`config.mk`:
```
export PLATFORM = asap7
export DESIGN_NAME = id_ex_stage_flat
export DESIGN_NICKNAME = d
export VERILOG_FILES = /design/src/rtl/id_ex_if.sv /design/src/rtl/id_ex_stage.sv /design/src/flat_wrapper.sv
export SDC_FILE = /design/constraint.sdc
export NUM_CORES = 1
export LEC_CHECK = 0
export BUFFER_PORTS_ARGS = -buffer_cell BUFx2_ASAP7_75t_R
export CORE_ASPECT_RATIO = 0.75
export CORE_MARGIN = 2.5
export CORE_UTILIZATION = 40
export CORNER = TC
export CTS_BUF_LIST = BUFx8_ASAP7_75t_R
export DETAILED_ROUTE_END_ITERATION = 7
export GPL_TIMING_DRIVEN = 0
export PLACE_DENSITY = 0.7
export RECOVER_POWER = 100
export REMOVE_ABC_BUFFERS = 1
export SETUP_SLACK_MARGIN = 50.0
export SYNTH_ARGS = -nofsm -noshare
export SYNTH_HDL_FRONTEND = slang
export SYNTH_SLANG_ARGS = --single-unit
```
`constraint.sdc`:
```
# times in ps, capacitances in fF
create_clock -name clk -period 400 [get_ports clk]
set_input_delay 60 -clock clk [delete_from_list [all_inputs] [get_ports clk]]
set_output_delay 60 -clock clk [all_outputs]
set_load 2 [all_outputs]
```
`src/rtl/id_ex_if.sv`:
```
// id_ex_if: ID-side inputs, forwarding sources and EX-side outputs of the ID/EX stage
interface id_ex_if #(parameter int XLEN = 32);
  logic            id_valid;
  logic [XLEN-1:0] id_rs1_data, id_rs2_data, id_imm, id_pc;
  logic [3:0]      id_alu_ctrl;
  logic            id_alu_b_sel;
  logic [4:0]      id_rs1, id_rs2, id_rd;
  logic            id_reg_write, id_mem_read, id_mem_write, id_mem_to_reg, id_branch;
  logic            hold_in, flush_in;
  logic [4:0]      exmem_rd, memwb_rd;
  logic            exmem_reg_write, memwb_reg_write;
  logic [XLEN-1:0] exmem_result, memwb_result;
  logic            ex_valid;
  logic [XLEN-1:0] a, b, imm_gen_out, pc_out;
  logic [3:0]      alu_ctrl;
  logic            alu_b_sel;
  logic [4:0]      ex_rd;
  logic            ex_reg_write, ex_mem_read, ex_mem_write, ex_mem_to_reg, ex_branch;
  logic            stall_out;
  modport slave (
    input  id_valid, id_rs1_data, id_rs2_data, id_imm, id_pc, id_alu_ctrl, id_alu_b_sel,
           id_rs1, id_rs2, id_rd, id_reg_write, id_mem_read, id_mem_write, id_mem_to_reg,
           id_branch, hold_in, flush_in, exmem_rd, memwb_rd, exmem_reg_write,
           memwb_reg_write, exmem_result, memwb_result,
    output ex_valid, a, b, imm_gen_out, pc_out, alu_ctrl, alu_b_sel, ex_rd, ex_reg_write,
           ex_mem_read, ex_mem_write, ex_mem_to_reg, ex_branch, stall_out
  );
  modport master (
    output id_valid, id_rs1_data, id_rs2_data, id_imm, id_pc, id_alu_ctrl, id_alu_b_sel,
           id_rs1, id_rs2, id_rd, id_reg_write, id_mem_read, id_mem_write, id_mem_to_reg,
           id_branch, hold_in, flush_in, exmem_rd, memwb_rd, exmem_reg_write,
           memwb_reg_write, exmem_result, memwb_result,
    input  ex_valid, a, b, imm_gen_out, pc_out, alu_ctrl, alu_b_sel, ex_rd, ex_reg_write,
           ex_mem_read, ex_mem_write, ex_mem_to_reg, ex_branch, stall_out
  );
endinterface

```
`src/rtl/id_ex_stage.sv`:
```
// id_ex_stage: ID/EX register with load-use bubbles, hold/flush and bubble counter.
// Define FWD_EN to add EX/MEM and MEM/WB operand forwarding.
module id_ex_stage #(
  parameter int XLEN  = 32,
  parameter int CNT_W = 16
) (
  input  logic             clk,
  input  logic             rst,
  id_ex_if.slave           bus,
  output logic [CNT_W-1:0] bubble_cnt
);
  typedef struct packed {
    logic            valid;
    logic [XLEN-1:0] rs1_data, rs2_data, imm, pc;
    logic [3:0]      alu_ctrl;
    logic            alu_b_sel;
`ifdef FWD_EN
    logic [4:0]      rs1, rs2;
`endif
    logic [4:0]      rd;
    logic            reg_write, mem_read, mem_write, mem_to_reg, branch;
  } ex_t;
  ex_t ex_q, ex_d, ld;
  logic [CNT_W-1:0] bubble_cnt_q, bubble_cnt_d;
  logic haz_src, ld_use, bubble;
  always_comb begin
    // without forwarding, any older writer still in EX must be waited out
`ifdef FWD_EN
    haz_src = ex_q.mem_read;
`else
    haz_src = ex_q.mem_read | ex_q.reg_write;
`endif
    ld_use = ex_q.valid & haz_src & (ex_q.rd != 5'd0) & bus.id_valid &
             ((ex_q.rd == bus.id_rs1) | (ex_q.rd == bus.id_rs2));
    bubble = bus.flush_in | ld_use;
    ld = '0;
    ld.valid      = bus.id_valid;
    ld.rs1_data   = bus.id_rs1_data;
    ld.rs2_data   = bus.id_rs2_data;
    ld.imm        = bus.id_imm;
    ld.pc         = bus.id_pc;
    ld.alu_ctrl   = bus.id_alu_ctrl;
    ld.alu_b_sel  = bus.id_alu_b_sel;
`ifdef FWD_EN
    ld.rs1        = bus.id_rs1;
    ld.rs2        = bus.id_rs2;
`endif
    ld.rd         = bus.id_rd;
    ld.reg_write  = bus.id_valid & bus.id_reg_write;
    ld.mem_read   = bus.id_valid & bus.id_mem_read;
    ld.mem_write  = bus.id_valid & bus.id_mem_write;
    ld.mem_to_reg = bus.id_valid & bus.id_mem_to_reg;
    ld.branch     = bus.id_valid & bus.id_branch;
    ex_d = bus.hold_in ? ex_q : bubble ? '0 : ld;
    bubble_cnt_d = (!bus.hold_in && bubble && !(&bubble_cnt_q)) ? bubble_cnt_q + CNT_W'(1) : bubble_cnt_q;
  end
  always_ff @(posedge clk) begin
    if (rst) begin
      ex_q         <= '0;
      bubble_cnt_q <= '0;
    end else begin
      ex_q         <= ex_d;
      bubble_cnt_q <= bubble_cnt_d;
    end
  end
`ifdef FWD_EN
  assign bus.a = (bus.exmem_reg_write && bus.exmem_rd != 5'd0 && bus.exmem_rd == ex_q.rs1) ? bus.exmem_result :
                 (bus.memwb_reg_write && bus.memwb_rd != 5'd0 && bus.memwb_rd == ex_q.rs1) ? bus.memwb_result :
                 ex_q.rs1_data;
  assign bus.b = (bus.exmem_reg_write && bus.exmem_rd != 5'd0 && bus.exmem_rd == ex_q.rs2) ? bus.exmem_result :
                 (bus.memwb_reg_write && bus.memwb_rd != 5'd0 && bus.memwb_rd == ex_q.rs2) ? bus.memwb_result :
                 ex_q.rs2_data;
`else
  logic unused_fwd;
  assign unused_fwd = ^{bus.exmem_rd, bus.memwb_rd, bus.exmem_reg_write, bus.memwb_reg_write,
                        bus.exmem_result, bus.memwb_result};
  assign bus.a = ex_q.rs1_data;
  assign bus.b = ex_q.rs2_data;
`endif
  assign bus.ex_valid      = ex_q.valid;
  assign bus.imm_gen_out   = ex_q.imm;
  assign bus.pc_out        = ex_q.pc;
  assign bus.alu_ctrl      = ex_q.alu_ctrl;
  assign bus.alu_b_sel     = ex_q.alu_b_sel;
  assign bus.ex_rd         = ex_q.rd;
  assign bus.ex_reg_write  = ex_q.reg_write;
  assign bus.ex_mem_read   = ex_q.mem_read;
  assign bus.ex_mem_write  = ex_q.mem_write;
  assign bus.ex_mem_to_reg = ex_q.mem_to_reg;
  assign bus.ex_branch     = ex_q.branch;
  assign bus.stall_out     = bus.hold_in | ld_use;
  assign bubble_cnt        = bubble_cnt_q;
endmodule
```
`src/flat_wrapper.sv`:
```
// flat-port wrapper written by rule: the top's interface ports become plain ports
module id_ex_stage_flat 
#(
  parameter int XLEN  = 32,
  parameter int CNT_W = 16
)
  (clk, rst, bubble_cnt, bus_id_valid, bus_id_rs1_data, bus_id_rs2_data, bus_id_imm, bus_id_pc, bus_id_alu_ctrl, bus_id_alu_b_sel, bus_id_rs1, bus_id_rs2, bus_id_rd, bus_id_reg_write, bus_id_mem_read, bus_id_mem_write, bus_id_mem_to_reg, bus_id_branch, bus_hold_in, bus_flush_in, bus_exmem_rd, bus_memwb_rd, bus_exmem_reg_write, bus_memwb_reg_write, bus_exmem_result, bus_memwb_result, bus_ex_valid, bus_a, bus_b, bus_imm_gen_out, bus_pc_out, bus_alu_ctrl, bus_alu_b_sel, bus_ex_rd, bus_ex_reg_write, bus_ex_mem_read, bus_ex_mem_write, bus_ex_mem_to_reg, bus_ex_branch, bus_stall_out);
  id_ex_if #(.XLEN(XLEN)) bus_i ();
  input  logic clk;
  input  logic rst;
  output logic [CNT_W-1:0] bubble_cnt;
  input wire logic [$bits(bus_i.id_valid)-1:0] bus_id_valid;
  input wire logic [$bits(bus_i.id_rs1_data)-1:0] bus_id_rs1_data;
  input wire logic [$bits(bus_i.id_rs2_data)-1:0] bus_id_rs2_data;
  input wire logic [$bits(bus_i.id_imm)-1:0] bus_id_imm;
  input wire logic [$bits(bus_i.id_pc)-1:0] bus_id_pc;
  input wire logic [$bits(bus_i.id_alu_ctrl)-1:0] bus_id_alu_ctrl;
  input wire logic [$bits(bus_i.id_alu_b_sel)-1:0] bus_id_alu_b_sel;
  input wire logic [$bits(bus_i.id_rs1)-1:0] bus_id_rs1;
  input wire logic [$bits(bus_i.id_rs2)-1:0] bus_id_rs2;
  input wire logic [$bits(bus_i.id_rd)-1:0] bus_id_rd;
  input wire logic [$bits(bus_i.id_reg_write)-1:0] bus_id_reg_write;
  input wire logic [$bits(bus_i.id_mem_read)-1:0] bus_id_mem_read;
  input wire logic [$bits(bus_i.id_mem_write)-1:0] bus_id_mem_write;
  input wire logic [$bits(bus_i.id_mem_to_reg)-1:0] bus_id_mem_to_reg;
  input wire logic [$bits(bus_i.id_branch)-1:0] bus_id_branch;
  input wire logic [$bits(bus_i.hold_in)-1:0] bus_hold_in;
  input wire logic [$bits(bus_i.flush_in)-1:0] bus_flush_in;
  input wire logic [$bits(bus_i.exmem_rd)-1:0] bus_exmem_rd;
  input wire logic [$bits(bus_i.memwb_rd)-1:0] bus_memwb_rd;
  input wire logic [$bits(bus_i.exmem_reg_write)-1:0] bus_exmem_reg_write;
  input wire logic [$bits(bus_i.memwb_reg_write)-1:0] bus_memwb_reg_write;
  input wire logic [$bits(bus_i.exmem_result)-1:0] bus_exmem_result;
  input wire logic [$bits(bus_i.memwb_result)-1:0] bus_memwb_result;
  output wire logic [$bits(bus_i.ex_valid)-1:0] bus_ex_valid;
  output wire logic [$bits(bus_i.a)-1:0] bus_a;
  output wire logic [$bits(bus_i.b)-1:0] bus_b;
  output wire logic [$bits(bus_i.imm_gen_out)-1:0] bus_imm_gen_out;
  output wire logic [$bits(bus_i.pc_out)-1:0] bus_pc_out;
  output wire logic [$bits(bus_i.alu_ctrl)-1:0] bus_alu_ctrl;
  output wire logic [$bits(bus_i.alu_b_sel)-1:0] bus_alu_b_sel;
  output wire logic [$bits(bus_i.ex_rd)-1:0] bus_ex_rd;
  output wire logic [$bits(bus_i.ex_reg_write)-1:0] bus_ex_reg_write;
  output wire logic [$bits(bus_i.ex_mem_read)-1:0] bus_ex_mem_read;
  output wire logic [$bits(bus_i.ex_mem_write)-1:0] bus_ex_mem_write;
  output wire logic [$bits(bus_i.ex_mem_to_reg)-1:0] bus_ex_mem_to_reg;
  output wire logic [$bits(bus_i.ex_branch)-1:0] bus_ex_branch;
  output wire logic [$bits(bus_i.stall_out)-1:0] bus_stall_out;
  assign bus_i.id_valid = bus_id_valid;
  assign bus_i.id_rs1_data = bus_id_rs1_data;
  assign bus_i.id_rs2_data = bus_id_rs2_data;
  assign bus_i.id_imm = bus_id_imm;
  assign bus_i.id_pc = bus_id_pc;
  assign bus_i.id_alu_ctrl = bus_id_alu_ctrl;
  assign bus_i.id_alu_b_sel = bus_id_alu_b_sel;
  assign bus_i.id_rs1 = bus_id_rs1;
  assign bus_i.id_rs2 = bus_id_rs2;
  assign bus_i.id_rd = bus_id_rd;
  assign bus_i.id_reg_write = bus_id_reg_write;
  assign bus_i.id_mem_read = bus_id_mem_read;
  assign bus_i.id_mem_write = bus_id_mem_write;
  assign bus_i.id_mem_to_reg = bus_id_mem_to_reg;
  assign bus_i.id_branch = bus_id_branch;
  assign bus_i.hold_in = bus_hold_in;
  assign bus_i.flush_in = bus_flush_in;
  assign bus_i.exmem_rd = bus_exmem_rd;
  assign bus_i.memwb_rd = bus_memwb_rd;
  assign bus_i.exmem_reg_write = bus_exmem_reg_write;
  assign bus_i.memwb_reg_write = bus_memwb_reg_write;
  assign bus_i.exmem_result = bus_exmem_result;
  assign bus_i.memwb_result = bus_memwb_result;
  assign bus_ex_valid = bus_i.ex_valid;
  assign bus_a = bus_i.a;
  assign bus_b = bus_i.b;
  assign bus_imm_gen_out = bus_i.imm_gen_out;
  assign bus_pc_out = bus_i.pc_out;
  assign bus_alu_ctrl = bus_i.alu_ctrl;
  assign bus_alu_b_sel = bus_i.alu_b_sel;
  assign bus_ex_rd = bus_i.ex_rd;
  assign bus_ex_reg_write = bus_i.ex_reg_write;
  assign bus_ex_mem_read = bus_i.ex_mem_read;
  assign bus_ex_mem_write = bus_i.ex_mem_write;
  assign bus_ex_mem_to_reg = bus_i.ex_mem_to_reg;
  assign bus_ex_branch = bus_i.ex_branch;
  assign bus_stall_out = bus_i.stall_out;
  id_ex_stage #(.XLEN(XLEN), .CNT_W(CNT_W)) u_core (.clk(clk), .rst(rst), .bus(bus_i), .bubble_cnt(bubble_cnt));
endmodule
```
Word-level counts from Yosys, hierarchy flattened
Cells that the tools add are included.
{ "word_totals": {"input_bits": 234, "ff_bits": 160, "out_inout_bits": 161, "elab_cells": 37} }
{ "classes": {"add_sub_neg": 1, "n_mux": 1, "reduce_logical": 6, "eq_ne": 2, "bitwise": 13} }
{ "ops": {"columns": ["cell", "count"], "rows": [
  ["144-bit 2-to-1 mux", 1],
  ["16-bit by 1-bit adder with 16-bit output, second input constant", 1],
  ["16-bit AND reduction", 1],
  ["5-bit == test", 2],
  ["1-bit bitwise AND", 9],
  ["5-bit nonzero test", 1],
  ["1-bit bitwise OR", 4],
  ["1-bit logical AND", 2],
  ["1-bit zero test", 2]
]} }

Logic depth before layout (Yosys ltp)
Gate-level depths: netlist of run 1.
{ "logic_depth": {"depth_word": 8, "depth_mapped": 9, "ltp_nobuf": 6} }

Worst setup path after synthesis of run 1
Ideal clock, no wire load.
{ "synth_timing": {"kind": "reg2reg", "from": "register u_core.bubble_cnt_q[3] (netlist: u_core.bubble_cnt[3])", "to": "register u_core.bubble_cnt_q[5] (netlist: u_core.bubble_cnt[5])", "n_path_buf": 3, "setup_time_ps": 20.1, "stages_incl_launch_ff": 9, "synth_period_minus_slack_ps": 326.1, "arrival_ps": 306.0, "required_time_ps": 379.9, "path_slack_ps": 73.9, "path_cell_list": "DFFHQNx1 -> OR5x1 -> BUFx6f -> OR4x1 -> NOR2x2 -> AO221x1 -> BUFx6f -> BUFx3 -> OA211x2"} }
{ "synth_via": {"elab_chain_cells": 3, "word_cells_on_any_way": 4, "cone_classes": "add/sub (1); reduce/logical (3)"} }
{ "synth_rtl": {"columns": ["element", "line_no", "rtl"], "rows": [
  ["start, declared", "id_ex_stage.sv:24", "logic [CNT_W-1:0] bubble_cnt_q, bubble_cnt_d;"],
  ["start signal, assigned", "id_ex_stage.sv:63", "bubble_cnt_q <= bubble_cnt_d;"],
  ["branches (longest 3 deep; another with 16-bit by 1-bit adder with 16-bit output)", null, null]
]} }
Parallel ways; which one is timed is not known.
A chain may end at the register's enable or synchronous reset.

Final worst setup path of run 1
{ "layout_timing": {"from": "register u_core.ex_q, in the netlist u_core.bus.ex_rd[1]", "to": "register u_core.ex_q, in the netlist u_core.bus.pc_out[12]"} }
{ "layout_via": {"elab_chain_cells": 6, "word_cells_on_any_way": 9, "cone_classes": "eq/ne (2); mux (1); bitwise (5); reduce/logical (1)"} }
{ "layout_rtl": {"columns": ["element", "line_no", "rtl"], "rows": [
  ["start, declared", "id_ex_stage.sv:23", "ex_t ex_q, ex_d, ld;"],
  ["start signal, assigned", "id_ex_stage.sv:59", "ex_q <= '0;"],
  ["start signal, assigned", "id_ex_stage.sv:62", "ex_q <= ex_d;"],
  ["5-bit nonzero test", "id_ex_stage.sv:33", "ld_use = ex_q.valid & haz_src & (ex_q.rd != 5'd0) & bus.id_valid &"],
  ["1-bit bitwise AND (2 in series)", "id_ex_stage.sv:33", null],
  ["1-bit bitwise AND *", "id_ex_stage.sv:33", null],
  ["1-bit bitwise OR *", "id_ex_stage.sv:35", "bubble = bus.flush_in | ld_use;"],
  ["144-bit 2-to-1 mux *", "id_ex_stage.sv:54", "ex_d = bus.hold_in ? ex_q : bubble ? '0 : ld;"]
]} }
Every way passes the cells marked *; elsewhere a longest branch is shown, timed or not.

==> results of run 1 <==
==> cells in the final DEF (no fill, tap or decap) <==
cell,synthesis,routed
AND2x2,169,169
AND3x1,118,118
AND5x1,1,1
AO21x1,140,140
AO221x1,1,2
AO22x1,5,5
AOI21x1,2,2
BUFx16f,0,6
BUFx2,60,336
BUFx24,0,1
BUFx3,1,2
BUFx4f,0,1
BUFx6f,2,1
BUFx8,0,18
CKINVDCx8,0,1
DFFHQNx1,160,160
INVx1,165,167
INVx2,0,3
INVx3,0,4
INVx4,0,3
INVx5,0,1
NAND2x1,1,1
NAND3x1,1,1
NOR2x1,1,1
NOR2x2,1,1
OA211x2,12,12
OA21x2,1,1
OAI21x1,15,15
OR2x2,4,4
OR2x4,2,2
OR3x1,8,8
OR4x1,2,2
OR4x2,3,3
OR5x1,3,2
OR5x2,0,1
XNOR2x2,11,11
==> kinds of logic (layout without fill, tap and decap cells) <==
logic type | after synthesis | after routing | share of synthesized area, %
AOI/OAI and AO/OA | 176 | 177 | 15.7
xor gates and xnor gates | 11 | 11 | 1.68
and+or+nand+nor | 314 | 314 | 26.5
DFF | 160 | 160 | 44.4
buffers and inverters | 229 | 544 | 11.6
==> metrics by stage <==
step	hold slack (ps)	area, um^2
6_report	9.41	135
5_1_grt	3.85	135
4_1_cts	5.28	135
3_5_place_dp	65.9	130
3_3_place_gp	65.0	126
2_1_floorplan	54.7	100
==> layer usage <==
layer	part of all wire [%]	track usage, %	wire (um)
M7	0	0	0
M6	0	0	0
M5	10	5.00	316
M4	19	7.94	572
M3	36	11.8	1110
M2	35	15.7	1090
==> timing repair <==
action,4_1_cts,5_1_grt
pin swaps,4,4
setup buffers,4,11
resized for setup,9,2
setup endpoints to repair,102,66
cloned,2,0
==> power by group <==
group | switching [mW] | internal [mW] | leakage [nW]
logic | 0.0831 | 0.0948 | 91.7
clock network | 0.175 | 0.164 | 5.22
registers | 0.00654 | 0.497 | 35.7
total | 0.265 | 0.755 | 133
==> critical path, delay by kind of cell, from the launching register on <==
kind,cells,cell delay [ps]
xor gates and xnor gates,1,41
and+or+nand+nor,2,79
AOI/OAI and AO/OA,2,29
buffers and inverters,4,137
DFF,1,69
==> layout make-up <==
| class | count | share of cell area [%] |
|---|---|---|
| Tap cell | 102 | 2.21 |
| Clock buffer | 18 | 2.33 |
| Timing Repair Buffer | 347 | 20.2 |
| Sequential cell | 160 | 34.6 |
| Multi-Input combinational cell | 502 | 34.4 |
| Inverter | 165 | 5.58 |
| Clock inverter | 14 | 0.692 |
==> final timing paths <==
kind	startpoint	endpoint	slack, ps	cells after the start
worst max-delay path	u_core.bus.ex_rd[1]$_SDFFE_PP0N_	u_core.bus.pc_out[12]$_SDFFE_PP0N_	33	9
worst min-delay path	rst	u_core.bus.pc_out[23]$_SDFFE_PP0N_	9	2
worst max register to register	u_core.bus.ex_rd[1]$_SDFFE_PP0N_	u_core.bus.pc_out[12]$_SDFFE_PP0N_	33	9
worst min register to register	u_core.bubble_cnt[15]$_SDFFE_PP0P_	u_core.bubble_cnt[14]$_SDFFE_PP0P_	66	2
==> impl_metrics.ini, run 1 <==
[layout]
n_fill_cell = 1359
fin_util_pct = 52.6
regArea_um2 = 46.7
area_delta_synth_final_pct = 28.4
fin_cells = 1308
antennaDiodeCount = 0
layout-drive-gt1-share_pct = 48.2
multi_input_area_um2 = 46.3
nNetsFinal = 1427

[timing]
min_period_over_period_pct = 91.6
skew_ps = 5.37
relSlewSlack_pct = 58.0
max_freq_ghz = 2.73
fin_crit_ps = 367
setup_viol = 0
rsz0062_at_grt = true
timing.final.hold_violations = 0
tightest_slew_ps = 134
drv_slew = 0
finalWorstSetupSlack_ps = 33.5
tns_ps = 0

[global_routing]
grt_overflow = 0
grt_pass1_vias = 7790
grt_pass1_wl_um = 4500
track_usage_pct = 8.00
grt_max_degree = 69

[floorplan]
die_x_um = 23.7
initial_utilization_pct = 41.0
dieArea_um2 = 451
rows = 51
core_area_um2 = 257
die_h_um = 19.0
num_io_pins = 395

[critical_path]
crit_top_cell = BUFx2
slowest_stage = DFFHQNx1
critical_path_arrival_ps = 425
start_kind = flop
path_class = reg -> reg
path_cells = XNOR2x2 -> OR5x1 -> AOI21x1 -> BUFx2 -> OAI21x1 -> BUFx2 -> BUFx2 -> BUFx2 -> AND3x1
required_ps = 458
max_stage_delay_ps = 69
endpoint_kind = flop
cp_max_fo = 18

[logic_synthesis]
yosysMostFrequentCell = AND2x2
yosysTopAreaCellShare_pct = 44.4
synth_seq_cells = 160
avgSynthCellArea_um2 = 0.118
ys_types = 27
ys_seq_area_share_pct = 44.4
yosys-top-cells-count = AND2x2, INVx1, DFFHQNx1
ys.flop_type = DFFHQNx1
yosysWarnings = 1
synth_top_cell_by_area = DFFHQNx1
async_flop_share_pct = 0
synthCells = 890
syn_area_um2 = 105
yosys-top-cells-area = DFFHQNx1, AND2x2, AO21x1

[drt]
drtAntennaViolNets = 0
drt_wl_total_um = 3090
drt_iter0_markers = 183
drc_errors = 0
via_per_inst = 6.46
first_pass_iters = 4
wl_per_cell_um = 2.36
vias = 8448

[pwr]
leakagePower_nw = 133
p_per_area_mw_per_mm2 = 7560
p_total_mw = 1.02
ir_worst_vdd_v = 0.00281

[cts]
path_clk_slew_ps = 18
cts.sinks = 160
insertion_delay_ps = 64
htreeDepth = 4
root_buffer = BUFx8
cts.path.max_buffers = 2
cts_buffers = 17
tritoncts = built
cts_hold_buf = 0

[worst_hold_path]
hp-class = in -> reg

[placement]
port_buffers = 318
post-place-ws_ps = -70.8
dp.cells = 1259
gp_congestion = 0.540
hpwl_um = 2370

[job]
drv_cap = 0

[status]
outcome = finished clean
Note: power is estimated with default switching activity, not from simulation.
==> run 2, diff against run 1 <==
--- a/config.mk
+++ b/config.mk
@@ -8,12 +8,12 @@
 export BUFFER_PORTS_ARGS = -buffer_cell BUFx2_ASAP7_75t_R
 export CORE_ASPECT_RATIO = 0.75
 export CORE_MARGIN = 2.5
-export CORE_UTILIZATION = 40
+export CORE_UTILIZATION = 39
 export CORNER = TC
 export CTS_BUF_LIST = BUFx8_ASAP7_75t_R
 export DETAILED_ROUTE_END_ITERATION = 7
 export GPL_TIMING_DRIVEN = 0
-export PLACE_DENSITY = 0.7
+export PLACE_DENSITY = 0.69
 export RECOVER_POWER = 100
 export REMOVE_ABC_BUFFERS = 1
 export SETUP_SLACK_MARGIN = 50.0
==> impl_metrics.ini, run 2 (synthesized netlist as in run 1, its figures left out) <==
[status]
outcome = finished clean

[drt]
first_pass_iters = 4
via_per_inst = 6.40
drt_wl_total_um = 3120
vias = 8307
wl_per_cell_um = 2.41
drtAntennaViolNets = 0
drc_errors = 0
drt_iter0_markers = 207

[critical_path]
endpoint_kind = flop
start_kind = flop
r2r_setup_slack_ps = 37
critical_path_arrival_ps = 417
r2r_start = u_core.bubble_cnt[1]$_SDFFE_PP0P_
required_ps = 454
crit_end = u_core.bubble_cnt[13]$_SDFFE_PP0P_
cp-startpoint = u_core.bubble_cnt[1]$_SDFFE_PP0P_
path_class = reg -> reg
r2r_cells = 7
r2r_end = u_core.bubble_cnt[13]$_SDFFE_PP0P_
cp_max_fo = 13

[timing]
setup_viol = 0
skew_ps = 5.10
rsz0062_at_grt = true
drv_slew = 0
relSlewSlack_pct = 66.5
tightest_slew_ps = 107
max_freq_ghz = 2.75
min_period_over_period_pct = 90.9
fin_crit_ps = 363
timing.final.hold_violations = 0

[pwr]
leakagePower_nw = 133
comb_power_share_pct = 17.4
switchingPower_mw = 0.265
internal_power_mw = 0.764
p_sw_share_pct = 25.7
p_clk_share_pct = 33.7
p_per_area_mw_per_mm2 = 7640
ir_worst_vdd_v = 0.00234
p_total_mw = 1.03
power_frac_seq_pct = 48.9

[floorplan]
rows = 51
die_h_um = 19.2
dieArea_um2 = 460
num_io_pins = 395
die_x_um = 24.0
initial_utilization_pct = 40.4
core_area_um2 = 260

[job]
drv_cap = 0

[cts]
insertion_delay_ps = 65
cts.sinks = 160
cts.path.max_buffers = 2
cts_hold_buf = 0
path_clk_slew_ps = 17
cts_buffers = 17
root_buffer = BUFx8
htreeDepth = 4
tritoncts = built

[global_routing]
grt_pass1_wl_um = 4550
grt_pass1_vias = 7900
grt_overflow = 0
grt_use_m4_pct = 7.60
grt_max_degree = 56
track_usage_pct = 7.99
grt.m2_usage_pct = 15.8
grt_most_used_layer = M2
use_m3_pct = 11.9

[layout]
multi_input_area_um2 = 46.4
antennaDiodeCount = 0
n_fill_cell = 1404
fin_util_pct = 51.8
layout_commonest_cell = BUFx2
nNetsFinal = 1417
regArea_um2 = 46.7
area_delta_synth_final_pct = 28.3
layout-drive-gt1-share_pct = 47.9
layout_common_cells = BUFx2, AND2x2, INVx1

[placement]
port_buffers = 318
hpwl_um = 2380
gp_congestion = 0.542

[worst_hold_path]
min_from = rst
hp-class = in -> reg
run 2: changes by cell type in the layout (fill, tap and decap cells not counted), sizes merged:
cell / before / now
BUF: 365 / 356
CKINVDC: 1 / 0
INV: 178 / 177
run 2: worst min-delay path by stage:
stage / endpoint / slack (ps) / depth (start not counted)
final: u_core.bus.pc_out[23]$_SDFFE_PP0N_ / 8 / 2
after detailed placement: u_core.bus.pc_out[23]$_SDFFE_PP0N_ / 66 / 3
after CTS: u_core.bus.pc_out[23]$_SDFFE_PP0N_ / 5 / 2
after global routing: u_core.bus.pc_out[23]$_SDFFE_PP0N_ / 4 / 2
after global placement: u_core.bubble_cnt[14]$_SDFFE_PP0P_ / 65 / 2
after floorplan: u_core.bus.pc_out[23]$_SDFFE_PP0N_ / 55 / 1
run 2: layer usage:
metal,routed length (um),up-vias
M5,321,0
M2,1140,4165
M4,556,186
M6,0,0
M3,1100,571
M1,-,3385
M7,0,-
run 2: layout make-up:
class / instances / area share, %
tap: 102 / 2.21
multi-input combinational: 502 / 34.4
sequential: 160 / 34.6
clock buffer: 19 / 2.47
timing repair buffer: 337 / 20.2
clock inverter: 12 / 0.627
inverter: 165 / 5.42
run 2: power by group through the flow:
stage               registers (mW)  logic [mW]  clock network, mW
finish                       0.503       0.180              0.346
global route                 0.503       0.189              0.367
CTS                          0.504       0.184              0.353
detailed placement           0.520       0.179                  0
global placement             0.519       0.176                  0
floorplan                    0.519       0.106                  0
run 2: worst max-delay path, stage by stage, from the launching register on:
cell	delay (ps)
DFFHQNx1	68
OR5x1	74
OR4x1	58
NOR2x2	20
AO221x2	32
BUFx2	44
OR3x1	28
AND3x1	24
run 2: stage by stage:
stage | setup TNS [ps] | setup slack [ps] | std cells | cell area (um^2) | hold slack (ps)
after global routing | 0 | 25.9 | 1297 | 135 | 4.49
after detailed placement | -6433 | -88.1 | 1259 | 130 | 65.6
after floorplan | -71246 | -567 | 826 | 100 | 54.7
after global placement | -178282 | -1346 | 1246 | 126 | 64.9
final | 0 | 36.5 | 1297 | 135 | 8.16
after CTS | 0 | 48.9 | 1297 | 135 | 4.67
run 2: repair_timing:
action,4_1_cts,5_1_grt
setup buffers,5,0
cloned,2,0
gates resized for setup,8,0
endpoints found under the setup margin,147,1
pin swaps,5,0
==> run 3, diff against run 2 <==
--- a/config.mk
+++ b/config.mk
@@ -5,7 +5,7 @@
 export SDC_FILE = /design/constraint.sdc
 export NUM_CORES = 1
 export LEC_CHECK = 0
-export BUFFER_PORTS_ARGS = -buffer_cell BUFx2_ASAP7_75t_R
+export BUFFER_PORTS_ARGS = -buffer_cell BUFx4_ASAP7_75t_R
 export CORE_ASPECT_RATIO = 0.75
 export CORE_MARGIN = 2.5
 export CORE_UTILIZATION = 39
==> impl_metrics.ini, run 3 (synthesized netlist as in run 1, its figures left out) <==
[status]
outcome = finished, violations left
violations = slew limit

[critical_path]
r2r_cells = 8
path_class = in -> reg
crit_top_cell = BUFx2
path_delay_family = buffers and inverters
max_stage_delay_ps = 53
slowest_stage = BUFx2
cp_max_fo = 148
start_kind = input pin
path_cells = BUFx8 -> CKINVDCx8 -> BUFx24 -> OAI21x1 -> BUFx2 -> BUFx2 -> AND3x1
required_ps = 449
endpoint_kind = flop
crit_cells = 7
crit_buf_inv = 5
critical_path_arrival_ps = 426

[global_routing]
grt_pass1_wl_um = 4600
grt_overflow = 0
track_usage_pct = 8.06
grt_pass1_vias = 7884
grt_max_degree = 149

[drt]
via_per_inst = 6.43
m3_length_um = 1120
drc_errors = 0
dr_wl_m4_um = 550
wl_per_cell_um = 2.43
drtAntennaViolNets = 0
wl_m2_um = 1160
vias = 8345
first_pass_iters = 4
drt_wl_total_um = 3160
drt_iter0_markers = 188

[placement]
hpwl_um = 2390
placed_cell_area_um2 = 138
port_buffers = 318
gp_congestion = 0.542

[layout]
layout_common_cells = BUFx4, AND2x2, INVx1
layout-drive-gt1-share_pct = 47.9
layout_commonest_cell = BUFx4
nNetsFinal = 1418
stdcell_area_um2 = 143
area_delta_synth_final_pct = 36.1
antennaDiodeCount = 0

[cts]
root_buffer = BUFx8
cts.path.max_buffers = 2
cts.sinks = 160
path_clk_slew_ps = 18
cts_buffers = 17
htreeDepth = 4
tritoncts = built
insertion_delay_ps = 65

[floorplan]
die_h_um = 19.2
rows = 51
core_area_um2 = 260
die_x_um = 24.0
dieArea_um2 = 460
initial_utilization_pct = 40.4
num_io_pins = 395

[timing]
relSlewSlack_pct = -9.68
min_period_over_period_pct = 94.2
timing.final.hold_violations = 0
fin_crit_ps = 377
skew_ps = 5.72
tightest_slew_ps = 351
max_freq_ghz = 2.65
rsz0062_at_grt = true
setup_viol = 0
drv_slew = 55

[job]
drv_cap = 0

[pwr]
p_per_area_mw_per_mm2 = 7360
leakagePower_nw = 152
p_total_mw = 1.05
ir_worst_vdd_v = 0.00265

[worst_hold_path]
hp-class = in -> reg
worstHoldPathCells = 2
[run 3: routing by layer]
metal / vias up / track usage [%] / part of all wire (%)
M5: 0 / 5.05 / 10
M6: 0 / 0 / 0
M7: - / 0 / 0
M4: 189 / 7.60 / 17
M3: 562 / 12.0 / 35
M2: 4207 / 15.9 / 37
M1: 3387 / - / -
[run 3: layout make-up]
| class | instances | area [um^2] |
|---|---|---|
| repair buffers | 338 | 35.3 |
| multi-input cells | 502 | 46.3 |
| clock buffers | 19 | 3.32 |
| clock inverters | 12 | 0.846 |
| inverters | 165 | 7.52 |
| flip-flops and latches | 160 | 46.7 |
| well taps | 102 | 2.97 |
| fillers | 1405 | 117 |
[run 3: power by group]
group / total (mW) / internal (mW) / switching (mW)
registers: 0.503 / 0.497 / 0.00648
clock network: 0.346 / 0.171 / 0.175
logic: 0.202 / 0.120 / 0.0823
[run 3: per-stage QoR]
step                      setup TNS, ps  std cells  hold slack (ps)  setup WS, ps  utilization (%)
after floorplan                  -71246        826             54.7          -567                -
after global placement          -157172       1246             65.0         -1197             52.1
after detailed placement         -12320       1257             66.0          -122             53.2
after CTS                             0       1295             8.69          50.1             55.2
after global routing                  0       1298             6.75          23.0             54.9
final                                 0       1298             12.0          23.1             54.9
[run 3: path summary, 6_finish.rpt]
path | startpoint | to | slack [ps]
worst max-delay path | bus_hold_in | u_core.bus.b[22]$_SDFFE_PP0N_ | 23
worst min-delay path | rst | u_core.bus.pc_out[23]$_SDFFE_PP0N_ | 12
worst max register to register | u_core.bus.ex_rd[1]$_SDFFE_PP0N_ | u_core.bus.ex_rd[4]$_SDFFE_PP0N_ | 36
worst min register to register | u_core.bubble_cnt[15]$_SDFFE_PP0P_ | u_core.bubble_cnt[14]$_SDFFE_PP0P_ | 65
[run 3: what timing repair did]
item | CTS | global route
setup buffers | 6 | 3
cloned | 1 | 0
resized for setup | 11 | 3
pin swaps | 6 | 0
hold buffers | 0 | 0
endpoints found under the setup margin | 153 | 42
[run 3: worst reg2reg max path, stage by stage (launching register included)]
cell and delay, ps:
DFFHQNx1 67, XNOR2x2 41, OR5x1 54, AOI21x1 18, BUFx2 23, OAI21x1 16, BUFx2 46, AND2x2 56
AND2x2 36
